This design was run with a modified .lib file in place of the original IHP SG13G2 PDK's. Gate delays, capacitances and power were changed (see the excerpt below), so these are not the results of the original IHP SG13G2. The PDK's .lef, .gds and wire RC files are unchanged.

--- config.mk ---
export PLATFORM = ihp-sg13g2
export DESIGN_NAME = hc_adder
export DESIGN_NICKNAME = d
export VERILOG_FILES = /design/src/rtl/hc_adder.sv
export SDC_FILE = /design/constraint.sdc
export NUM_CORES = 1
export LEC_CHECK = 0
export BUFFER_PORTS_ARGS = -buffer_cell sg13g2_buf_4
export CAP_MARGIN = 5
export CORE_MARGIN = 18
export CORE_UTILIZATION = 46
export DETAILED_ROUTE_END_ITERATION = 12
export GPL_ROUTABILITY_DRIVEN = 0
export LIB_FILES = /design/modified/sg13g2_stdcell_typ_1p20V_25C.lib
export PLACE_DENSITY = 0.8
export SLEW_MARGIN = 20
export SYNTH_ARGS = -nofsm -noshare
export SYNTH_HDL_FRONTEND = slang
export SYNTH_SLANG_ARGS = --single-unit
--- constraint.sdc ---
create_clock -name clk -period 1.6 [get_ports clk]
set_input_delay 0.16 -clock clk [delete_from_list [all_inputs] [get_ports clk]]
set_output_delay 0.16 -clock clk [all_outputs]
set_load 0.005 [all_outputs]
--- src/rtl/hc_adder.sv ---
// hc_adder: 16-bit Han-Carlson parallel-prefix adder with registered Sum/Cout.
// Odd bits resolve through a Kogge-Stone tree (spans 1, 2, 4, 8); even bits
// pick up their carry from the completed odd neighbour in one final grey stage.
module hc_adder (
    input  logic        clk,
    input  logic        rst,
    input  logic [15:0] A,
    input  logic [15:0] B,
    input  logic        Cin,
    output logic [15:0] Sum,
    output logic        Cout
);

    logic [15:0] w_g_bit;
    logic [15:0] w_p_bit;

    // Per-stage generate/propagate vectors; index k holds the result after stage k.
    logic [15:0] w_g0, w_p0;
    logic [15:0] w_g1, w_p1;
    logic [15:0] w_g2, w_p2;
    logic [15:0] w_g3, w_p3;
    logic [15:0] w_g4, w_p4;
    logic [15:0] w_gc;

    logic [15:0] w_sum;
    logic        w_cout;

    logic [15:0] r_sum;
    logic        r_cout;

    assign w_g_bit = A & B;
    assign w_p_bit = A ^ B;

    // Carry-in folded into bit 0 so every GC term already includes it.
    assign w_g0 = {w_g_bit[15:1], w_g_bit[0] | (w_p_bit[0] & Cin)};
    assign w_p0 = w_p_bit;

    genvar gi;
    generate
        for (gi = 0; gi < 16; gi++) begin : g_prefix
            if (gi % 2 == 1) begin : g_odd
                // Stage 1: odd bit absorbs its even neighbour.
                assign w_g1[gi] = w_g0[gi] | (w_p0[gi] & w_g0[gi-1]);
                assign w_p1[gi] = w_p0[gi] & w_p0[gi-1];

                // Stage 2: span 2 across odd bits.
                if (gi >= 2) begin : g_s2
                    assign w_g2[gi] = w_g1[gi] | (w_p1[gi] & w_g1[gi-2]);
                    assign w_p2[gi] = w_p1[gi] & w_p1[gi-2];
                end else begin : g_s2_pass
                    assign w_g2[gi] = w_g1[gi];
                    assign w_p2[gi] = w_p1[gi];
                end

                // Stage 3: span 4.
                if (gi >= 4) begin : g_s3
                    assign w_g3[gi] = w_g2[gi] | (w_p2[gi] & w_g2[gi-4]);
                    assign w_p3[gi] = w_p2[gi] & w_p2[gi-4];
                end else begin : g_s3_pass
                    assign w_g3[gi] = w_g2[gi];
                    assign w_p3[gi] = w_p2[gi];
                end

                // Stage 4: span 8.
                if (gi >= 8) begin : g_s4
                    assign w_g4[gi] = w_g3[gi] | (w_p3[gi] & w_g3[gi-8]);
                    assign w_p4[gi] = w_p3[gi] & w_p3[gi-8];
                end else begin : g_s4_pass
                    assign w_g4[gi] = w_g3[gi];
                    assign w_p4[gi] = w_p3[gi];
                end

                // Odd bits are complete after the Kogge-Stone stages.
                assign w_gc[gi] = w_g4[gi];
            end else begin : g_even
                // Even bits ride through the odd tree untouched.
                assign w_g1[gi] = w_g0[gi];
                assign w_p1[gi] = w_p0[gi];
                assign w_g2[gi] = w_g1[gi];
                assign w_p2[gi] = w_p1[gi];
                assign w_g3[gi] = w_g2[gi];
                assign w_p3[gi] = w_p2[gi];
                assign w_g4[gi] = w_g3[gi];
                assign w_p4[gi] = w_p3[gi];

                // Stage 5: grey cell with the finished odd bit below; bit 0 is already done.
                if (gi >= 2) begin : g_s5
                    assign w_gc[gi] = w_g4[gi] | (w_p4[gi] & w_gc[gi-1]);
                end else begin : g_s5_bit0
                    assign w_gc[gi] = w_g4[gi];
                end
            end
        end
    endgenerate

    assign w_sum  = w_p_bit ^ {w_gc[14:0], Cin};
    assign w_cout = w_gc[15];

    // Output register: captures the sum every edge, cleared asynchronously by rst.
    always_ff @(posedge clk or posedge rst) begin
        if (rst) begin
            r_sum  <= 16'h0000;
            r_cout <= 1'b0;
        end else begin
            r_sum  <= w_sum;
            r_cout <= w_cout;
        end
    end

    assign Sum  = r_sum;
    assign Cout = r_cout;

endmodule

--- ihp-sg13g2_excerpts/config.mk ---
# Some lines of ihp-sg13g2/config.mk
# The design's config.mk overrides what is set with ?=.
export DONT_USE_CELLS += \
sg13g2_lgcp_1 \
sg13g2_sighold \
sg13g2_slgcp_1 \
sg13g2_dfrbp_2
export IO_PLACER_V ?= Metal2
export IO_PLACER_H ?= Metal3
export MIN_ROUTING_LAYER    ?= Metal2
export MAX_ROUTING_LAYER    ?= Metal5
--- ihp-sg13g2_excerpts/tech.lef ---
# Some lines of ihp-sg13g2/lef/sg13g2_tech.lef
LAYER Metal1
  TYPE ROUTING ;
  DIRECTION HORIZONTAL ;
  PITCH 0.42 ;
  WIDTH 0.16 ;
END Metal1
LAYER Metal2
  TYPE ROUTING ;
  DIRECTION VERTICAL ;
  PITCH 0.48 ;
  WIDTH 0.20 ;
END Metal2
LAYER Metal3
  TYPE ROUTING ;
  DIRECTION HORIZONTAL ;
  PITCH 0.42 ;
  WIDTH 0.20 ;
END Metal3
LAYER Metal4
  TYPE ROUTING ;
  DIRECTION VERTICAL ;
  PITCH 0.48 ;
  WIDTH 0.20 ;
END Metal4
LAYER Metal5
  TYPE ROUTING ;
  DIRECTION HORIZONTAL ;
  PITCH 0.42 ;
  WIDTH 0.20 ;
END Metal5
# Some lines of ihp-sg13g2/lef/sg13g2_stdcell.lef
SITE CoreSite
  CLASS CORE ;
  SIZE 0.48 BY 3.78 ;
END CoreSite
--- ihp-sg13g2_excerpts/setRC.tcl ---
# Some lines of ihp-sg13g2/setRC.tcl
# Resistance in kohm and capacitance in pF, per um of wire. Final timing uses extracted values instead.
set_layer_rc -layer Metal2 -resistance 2.53519E-03 -capacitance 1.69121E-04
set_layer_rc -layer Metal3 -resistance 1.54329E-03 -capacitance 1.82832E-04
set_layer_rc -layer Metal4 -resistance 6.31424E-04 -capacitance 1.66454E-04
set_layer_rc -layer Metal5 -resistance 6.84051E-04 -capacitance 8.57431E-05
set_wire_rc -signal -resistance 2.07259E-03 -capacitance 1.73072E-04
set_wire_rc -clock -resistance 2.48603E-03 -capacitance 1.44812E-04
--- ihp-sg13g2_excerpts/modified/cells.lib ---
/* modified .lib: these are not the original PDK's values */
/* Excerpt of the modified library that the flow read. It holds, for a selection of cell families,
   the type with the most total area after synthesis. Some cells of the worst setup path after
   layout are included. Some of that path's arcs have their delay table, with only the index points
   near the path's slews and loads. Where several tables fit an arc's edges, the slowest sets its
   delay; tables that set no delay on this path are left out. The other tables are samples, cut to
   their first index points. Everything else is left out. */
/* /design/modified/sg13g2_stdcell_typ_1p20V_25C.lib (modified) */
library (sg13g2_stdcell_typ_1p20V_25C) {
  delay_model : table_lookup;
  capacitive_load_unit (1,pf);
  leakage_power_unit : "1pW";
  time_unit : "1ns";
  voltage_unit : "1V";
  nom_voltage : 1.2;
  power_lut_template (POWER_7x7ds1) {
    variable_1 : input_transition_time;
    variable_2 : total_output_net_capacitance;
  }
  lu_table_template (TIMING_DELAY_7x7ds1) {
    variable_1 : input_net_transition;
    variable_2 : total_output_net_capacitance;
  }
  power_lut_template (passive_POWER_7x1ds1) {
    variable_1 : input_transition_time;
  }
  cell (sg13g2_a21oi_1) {
    area : 9.072;
    cell_leakage_power : 84.713;
    pin (Y) {
      direction : "output";
      function : "!((A1*A2)+B1)";
      max_capacitance : 0.3;
      timing () {
        related_pin : "A2";
        timing_sense : negative_unate;
        timing_type : combinational;
        cell_fall (TIMING_DELAY_7x7ds1) {
          index_1 ("0.0186, 0.0966");
          index_2 ("0.001, 0.0234");
          values ( \
            "0.0459127, 0.145155", \
            "0.0761515, 0.184362" \
          );
        }
      }
    }
    pin (A1) {
      direction : "input";
      capacitance : 0.00316462;
    }
    pin (A2) {
      direction : "input";
      capacitance : 0.00320196;
    }
    pin (B1) {
      direction : "input";
      capacitance : 0.0030222;
    }
  }
  cell (sg13g2_a221oi_1) {
    area : 14.5152;
    pin (Y) {
      direction : "output";
      function : "!((A1*A2)+(B1*B2)+C1)";
      max_capacitance : 0.3;
      timing () {
        related_pin : "A1";
        timing_sense : negative_unate;
        timing_type : combinational;
        when : "(A2 * !B1 * !B2 * !C1)";
        cell_fall (TIMING_DELAY_7x7ds1) {
          index_1 ("0.0966, 0.174");
          index_2 ("0.001, 0.0234");
          values ( \
            "0.0918022, 0.203199", \
            "0.117305, 0.243622" \
          );
        }
      }
    }
    pin (A1) {
      direction : "input";
      capacitance : 0.00311488;
    }
    pin (A2) {
      direction : "input";
      capacitance : 0.00315259;
    }
    pin (B1) {
      direction : "input";
      capacitance : 0.00307076;
    }
    pin (B2) {
      direction : "input";
      capacitance : 0.00317162;
    }
    pin (C1) {
      direction : "input";
      capacitance : 0.0029987;
    }
  }
  cell (sg13g2_and3_1) {
    area : 12.7008;
    cell_leakage_power : 118.796;
    pin (X) {
      direction : "output";
      function : "(A*B*C)";
      max_capacitance : 0.3;
      timing () {
        related_pin : "A";
        timing_sense : positive_unate;
        timing_type : combinational;
        cell_rise (TIMING_DELAY_7x7ds1) {
          index_1 ("0.0186, 0.0966");
          index_2 ("0.001, 0.0234");
          values ( \
            "0.0872034, 0.160543", \
            "0.118049, 0.191883" \
          );
        }
      }
    }
    pin (A) {
      direction : "input";
      capacitance : 0.00329644;
    }
    pin (B) {
      direction : "input";
      capacitance : 0.00326873;
    }
    pin (C) {
      direction : "input";
      capacitance : 0.00327922;
    }
  }
  cell (sg13g2_buf_4) {
    area : 14.5152;
    cell_leakage_power : 276.63;
    pin (X) {
      direction : "output";
      function : "A";
      max_capacitance : 1.2;
      timing () {
        related_pin : "A";
        timing_sense : positive_unate;
        timing_type : combinational;
        cell_rise (TIMING_DELAY_7x7ds1) {
          index_1 ("0.0186, 0.0966, 0.174");
          index_2 ("0.001, 0.0936");
          values ( \
            "0.077949, 0.161119", \
            "0.123818, 0.208289", \
            "0.156276, 0.243467" \
          );
        }
      }
    }
    pin (A) {
      direction : "input";
      capacitance : 0.0039613;
    }
  }
  cell (sg13g2_dfrbpq_1) {
    area : 48.9888;
    cell_leakage_power : 423.728;
    pin (Q) {
      direction : "output";
      function : "IQ";
      max_capacitance : 0.3;
      timing () {
        related_pin : "CLK";
        timing_sense : non_unate;
        timing_type : rising_edge;
        cell_rise (TIMING_DELAY_7x7ds1) {
          index_1 ("0.0186, 0.0966, 0.174");
          index_2 ("0.001, 0.0234");
          values ( \
            "0.173506, 0.245927", \
            "0.21521, 0.288269", \
            "0.243703, 0.316628" \
          );
        }
      }
    }
    pin (CLK) {
      direction : "input";
      capacitance : 0.00312974;
      internal_power () {
        rise_power (passive_POWER_7x1ds1) {
          index_1 ("0.0186, 0.0966, 0.174");
          values ( \
            "0.0163493, 0.0157775, 0.0158166" \
          );
        }
      }
    }
    pin (D) {
      direction : "input";
      capacitance : 0.00160417;
    }
    pin (RESET_B) {
      direction : "input";
      capacitance : 0.00574793;
    }
    ff (IQ,IQN) {
      clear : "RESET_B'";
      clocked_on : "CLK";
      next_state : "D";
    }
  }
  cell (sg13g2_inv_1) {
    area : 5.4432;
    cell_leakage_power : 43.4722;
    pin (Y) {
      direction : "output";
      function : "!(A)";
      max_capacitance : 0.3;
      timing () {
        related_pin : "A";
        timing_sense : negative_unate;
        timing_type : combinational;
        cell_rise (TIMING_DELAY_7x7ds1) {
          index_1 ("0.0186, 0.0966");
          index_2 ("0.001, 0.0234");
          values ( \
            "0.0197421, 0.081501", \
            "0.0382401, 0.122284" \
          );
        }
      }
    }
    pin (A) {
      direction : "input";
      capacitance : 0.00326889;
    }
  }
  cell (sg13g2_nand2_1) {
    area : 7.2576;
    cell_leakage_power : 51.9972;
    pin (Y) {
      direction : "output";
      function : "!(A*B)";
      max_capacitance : 0.3;
    }
    pin (A) {
      direction : "input";
      capacitance : 0.0043289;
    }
    pin (B) {
      direction : "input";
      capacitance : 0.00446718;
    }
  }
  cell (sg13g2_nand3_1) {
    area : 9.072;
    pin (Y) {
      direction : "output";
      function : "!(A*B*C)";
      max_capacitance : 0.3;
      timing () {
        related_pin : "B";
        timing_sense : negative_unate;
        timing_type : combinational;
        cell_fall (TIMING_DELAY_7x7ds1) {
          index_1 ("0.174, 0.3294, 0.6408");
          index_2 ("0.001, 0.0234");
          values ( \
            "0.0684702, 0.180774", \
            "0.0848748, 0.219054", \
            "0.107606, 0.280939" \
          );
        }
      }
    }
    pin (A) {
      direction : "input";
      capacitance : 0.00431965;
    }
    pin (B) {
      direction : "input";
      capacitance : 0.00451424;
    }
    pin (C) {
      direction : "input";
      capacitance : 0.00446876;
    }
  }
  cell (sg13g2_nor2_1) {
    area : 7.2576;
    cell_leakage_power : 58.8757;
    pin (Y) {
      direction : "output";
      function : "!(A+B)";
      max_capacitance : 0.3;
      timing () {
        related_pin : "A";
        timing_sense : negative_unate;
        timing_type : combinational;
        cell_rise (TIMING_DELAY_7x7ds1) {
          index_1 ("0.0186, 0.0966, 0.174");
          index_2 ("0.001, 0.0234, 0.039");
          values ( \
            "0.039431, 0.162542, 0.246934", \
            "0.061674, 0.191798, 0.276474", \
            "0.0737599, 0.217324, 0.30308" \
          );
        }
      }
    }
    pin (A) {
      direction : "input";
      capacitance : 0.00471305;
    }
    pin (B) {
      direction : "input";
      capacitance : 0.00452454;
    }
  }
  cell (sg13g2_o21ai_1) {
    area : 9.072;
    cell_leakage_power : 65.8528;
    pin (Y) {
      direction : "output";
      function : "!((A1+A2)*B1)";
      max_capacitance : 0.3;
      timing () {
        related_pin : "A2";
        timing_sense : negative_unate;
        timing_type : combinational;
        cell_rise (TIMING_DELAY_7x7ds1) {
          index_1 ("0.0186, 0.0966");
          index_2 ("0.001, 0.0234");
          values ( \
            "0.064917, 0.240164", \
            "0.0975661, 0.279711" \
          );
        }
      }
      internal_power () {
        related_pin : "B1";
        rise_power (POWER_7x7ds1) {
          index_1 ("0.0186, 0.0966, 0.174");
          index_2 ("0.001, 0.0234");
          values ( \
            "0.00303801, 0.00395928", \
            "0.00276288, 0.00353588", \
            "0.00302887, 0.00327638" \
          );
        }
      }
    }
    pin (A1) {
      direction : "input";
      capacitance : 0.00458531;
    }
    pin (A2) {
      direction : "input";
      capacitance : 0.00454322;
    }
    pin (B1) {
      direction : "input";
      capacitance : 0.0043651;
    }
  }
  cell (sg13g2_or2_2) {
    area : 10.8864;
    cell_leakage_power : 142.901;
    pin (X) {
      direction : "output";
      function : "(A+B)";
      max_capacitance : 0.6;
      timing () {
        related_pin : "A";
        timing_sense : positive_unate;
        timing_type : combinational;
        cell_rise (TIMING_DELAY_7x7ds1) {
          index_1 ("0.0186, 0.0966");
          index_2 ("0.001, 0.0468, 0.078");
          values ( \
            "0.0439411, 0.0912034, 0.120015", \
            "0.0713605, 0.11913, 0.14793" \
          );
        }
      }
    }
    pin (A) {
      direction : "input";
      capacitance : 0.00245609;
    }
    pin (B) {
      direction : "input";
      capacitance : 0.00228363;
    }
  }
  cell (sg13g2_xnor2_1) {
    area : 14.5152;
    cell_leakage_power : 185.029;
    pin (Y) {
      direction : "output";
      function : "!(A^B)";
      max_capacitance : 0.3;
      timing () {
        related_pin : "B";
        timing_sense : positive_unate;
        timing_type : combinational;
        when : "A";
        cell_rise (TIMING_DELAY_7x7ds1) {
          index_1 ("0.0186, 0.0966");
          index_2 ("0.001, 0.0234");
          values ( \
            "0.0741984, 0.147037", \
            "0.109361, 0.183842" \
          );
        }
      }
      internal_power () {
        related_pin : "B";
        rise_power (POWER_7x7ds1) {
          index_1 ("0.0186, 0.0966, 0.174");
          index_2 ("0.001, 0.0234");
          values ( \
            "0.00763647, 0.00760474", \
            "0.00731277, 0.00746412", \
            "0.00731813, 0.0074775" \
          );
        }
      }
    }
    pin (A) {
      direction : "input";
      capacitance : 0.00579044;
    }
    pin (B) {
      direction : "input";
      capacitance : 0.00524096;
    }
  }
}
# results with the modified .lib
== Cells and area after synthesis, for the excerpt's cell types ==
Cells by type
  dfrbpq_1: number 17, total area 832.8 um2
  xnor2_1: number 26, total area 377.4 um2
  o21ai_1: number 19, total area 172.4 um2
  a21oi_1: number 17, total area 154.2 um2
  nand2_1: number 15, total area 108.9 um2
  nor2_1: number 10, total area 72.6 um2
  inv_1: number 12, total area 65.3 um2
  buf_4: number 3, total area 43.5 um2
  a221oi_1: number 2, total area 29.0 um2
  nand3_1: number 2, total area 18.1 um2
  and3_1: number 1, total area 12.7 um2
  or2_2: number 1, total area 10.9 um2
  other types (14): number 37, total area 431.7 um2
  all cells: number 162, total area 2329.6 um2

== Worst setup path after layout, arc by arc ==
Extracted parasitics: loads include the wires, and delays are computed at the effective capacitance, not at the whole load.
Launch
  kind: input port to flip-flop
  input arrival: 0.1600 ns
Arc by arc
  buf_4: arc A -> X, edges rise -> rise, input wire delay 0.0000 ns, slew at the input 0.0001 ns, output load 0.0233 pF, cell delay 0.0870 ns, arrival at the output 0.2470 ns
  a21oi_2: arc A2 -> Y, edges rise -> fall, input wire delay 0.0002 ns, slew at the input 0.0421 ns, output load 0.0104 pF, cell delay 0.0730 ns, arrival at the output 0.3202 ns
  o21ai_1: arc A2 -> Y, edges fall -> rise, input wire delay 0.0001 ns, slew at the input 0.0543 ns, output load 0.0106 pF, cell delay 0.1564 ns, arrival at the output 0.4767 ns
  a221oi_1: arc A1 -> Y, edges rise -> fall, input wire delay 0.0001 ns, slew at the input 0.1528 ns, output load 0.0090 pF, cell delay 0.1541 ns, arrival at the output 0.6309 ns
  a22oi_1: arc B2 -> Y, edges fall -> rise, input wire delay 0.0001 ns, slew at the input 0.1218 ns, output load 0.0113 pF, cell delay 0.1566 ns, arrival at the output 0.7876 ns
  buf_8: arc A -> X, edges rise -> rise, input wire delay 0.0002 ns, slew at the input 0.1383 ns, output load 0.0417 pF, cell delay 0.1355 ns, arrival at the output 0.9232 ns
  a21oi_1: arc A2 -> Y, edges rise -> fall, input wire delay 0.0004 ns, slew at the input 0.0417 ns, output load 0.0053 pF, cell delay 0.0744 ns, arrival at the output 0.9981 ns
  o21ai_1: arc A1 -> Y, edges fall -> rise, input wire delay 0.0000 ns, slew at the input 0.0590 ns, output load 0.0181 pF, cell delay 0.2252 ns, arrival at the output 1.2234 ns
  nand3_1: arc B -> Y, edges rise -> fall, input wire delay 0.0002 ns, slew at the input 0.2303 ns, output load 0.0102 pF, cell delay 0.1238 ns, arrival at the output 1.3474 ns
  a21oi_2: arc A2 -> Y, edges fall -> rise, input wire delay 0.0002 ns, slew at the input 0.0902 ns, output load 0.0074 pF, cell delay 0.1005 ns, arrival at the output 1.4480 ns
  xnor2_1: arc B -> Y, edges rise -> rise, input wire delay 0.0001 ns, slew at the input 0.0670 ns, output load 0.0020 pF, cell delay 0.0994 ns, arrival at the output 1.5475 ns
At the end point
  arrival: 1.5475 ns
  required time: 1.6698 ns
  setup slack: 0.1223 ns

# results with the modified .lib
==> qor.yml <==
run_status:
  status: "finished clean"
route:
  postRouteAntennaNets: 0
  via_per_inst: 5.73
  drtPass1Iterations: 4
  drt_iter0_markers: 102
  vias: 1271
  wl_per_cell_um: 21.4
  routed_wl_mm: 4.75
  drc_errors: 0
sta:
  hold_viol: 0
  post-route-period-util: 0.924
  setup_violations: 0
  whs_ns: 0.127
  setup_ws_ns: 0.122
  drv_fanout: 0
  worst_slew_pin_slew_ns: 0.284
  rsz0062_at_grt: "false"
  slew_violations: 0
  max_freq_ghz: 0.677
  min_period_ns: 1.48
  slew_headroom: 0.887
  fin_setup_tns_ns: 0
setup_path:
  critPathLaunch: "Cin"
  cp_max_fo: 8
  crit_required_ns: 1.67
  cp_cell_sequence: "buf_4 > a21oi_2 > o21ai_1 > a221oi_1 > a22oi_1 > buf_8 > a21oi_1 > o21ai_1 > nand3_1 > a21oi_2 > xnor2_1"
  critPathMaxStageDelay_ns: 0.23
  criticalPathCategory: "input port to flip-flop"
  startpoint_type: "input port"
  critPathArrivalTime_ns: 1.55
  worst_setup_path_end_kind: "flip-flop"
  worst_path_max_delay_cell: "o21ai_1"
global_routing:
  grt_pass1_vias: 1203
  grt_pass1_wl_mm: 7.32
  grt_max_degree: 9
  antenna_found_initial: 0
  overflow: 0
  track_usage: 0.0595
yosys:
  synth-seq-cells: 17
  ys_warn_count: 1
  synthTopCellsByArea: "dfrbpq_1, xnor2_1, o21ai_1, a21oi_1, nand2_1"
  syn-num-nets: 197
  synth_top_area_cell: "dfrbpq_1"
  avgSynthCellArea_sq_um: 14.4
  ys_types: 26
  yosysMostFrequentCell: "xnor2_1"
  syn_inst: 162
  synth.top_cell.area_share: 0.357
  ys_top_cells_by_count: "xnor2_1, o21ai_1, a21oi_1, dfrbpq_1, nand2_1"
  synth_top_flop_cell: "dfrbpq_1"
  synth-seq-area-share: 0.357
  synth_area_sq_um: 2330
hold_path:
  hold_class: "input port to flip-flop"
  min_from: "A[0]"
floorplanning:
  start_util: 0.485
  tap_cells: 0
  core_area_sq_um: 4800
  die_h_um: 107
  die_x_um: 107
  die_area_sq_um: 11500
  num_rows: 18
  ioPinCount: 52
final_layout:
  area_growth_pct: 35.0
  n_antenna_cell: 0
  multi_input_area_sq_um: 1350
  drive_gt1_frac: 0.284
  layout.nets: 256
  n_fill_cell: 256
  seq_area_sq_um: 833
  stdcell_area_sq_um: 3140
cts:
  root_buffer: "buf_4"
  htreeDepth: 2
  cts_setup_buffers: 0
  cts_buffers: 5
  path_clk_slew_ns: 0.04
  cts.sinks: 17
  cts_tree: "built"
  ctsHoldBuffers: 0
  clock_path_buffers: 2
  ctsResizeCount: 0
placed_design:
  port_buffers: 51
  placed_cell_area_sq_um: 3060
  dp_hpwl_mm: 4.12
  dp_slack_ns: -0.0653
power:
  p_leak_uw: 0.0924
  peakVddDrop_mv: 8.26
  p_per_area_nw_per_um2: 575
flow_run:
  cap_violations: 0
## cell families (layout without fill, tap and decap cells)
| kind of cell | count (synthesis) | in the layout | share of synthesized area |
|---|---|---|---|
| simple gates | 46 | 46 | 0.167 |
| compound gates | 49 | 49 | 0.213 |
| buf+inv | 18 | 78 | 0.0631 |
| xor+xnor | 32 | 32 | 0.199 |
| flops | 17 | 17 | 0.357 |
## state kept, by name, summed over array words and instances (netlist names)
name / count
Sum: 16
Cout: 1
## area by class of cell
cell class                 count  area share
clock buffer                   5      0.0231
clock inverter                 3     0.00519
inverter                      12      0.0208
multi-input combinational    127       0.429
sequential                    17       0.265
timing repair buffer          58       0.257
## critical path, delay by kind of cell
kind / cells / cell delay, ns
AO/OA/AOI/OAI: 7 / 0.94
XOR/XNOR: 1 / 0.10
AND/OR/NAND/NOR: 1 / 0.12
buffers and inverters: 2 / 0.23
## layout by cell type (no fill, tap or decap), drive strengths merged
cell / instances
a22oi: 3
nand3b: 2
nand3: 2
inv: 15
and3: 2
nand2b: 1
buf: 63
and2: 1
or2: 2
nor3: 5
dfrbpq: 17
o21ai: 19
a21o: 5
a221oi: 2
nor2: 11
a21oi: 20
nand2: 15
xnor2: 26
xor2: 6
nor2b: 5
## stage by stage
step                 util  instances  total power [uW]
floorplan               -        162              1200
global placement    0.636        214              1490
detailed placement  0.636        214              1510
CTS                 0.655        222              1820
global route        0.655        222              1870
finish              0.655        222              1810
## power breakdown
group          internal (uW)  switching (uW)
sequential              1000            18.2
clock                    210             104
combinational            315             158
total                   1530             280
## final timing paths
path / end / slack, ns / depth (start not counted)
worst max-delay path: Sum[10] / 0.12 / 11
worst min-delay path: Sum[0] / 0.13 / 2
max in group asynchronous: Sum[2] / 0.96 / 3
min in group asynchronous: Sum[6] / 0.27 / 2
## metal layers
layer	vias up	track usage	wire [um]
Metal3	52	0.0791	1900
Metal4	0	0.00172	254
Metal2	544	0.168	2600
Metal5	-	0	0
Metal1	675	-	-
No activity file was read; power rests on OpenSTA's default activity.
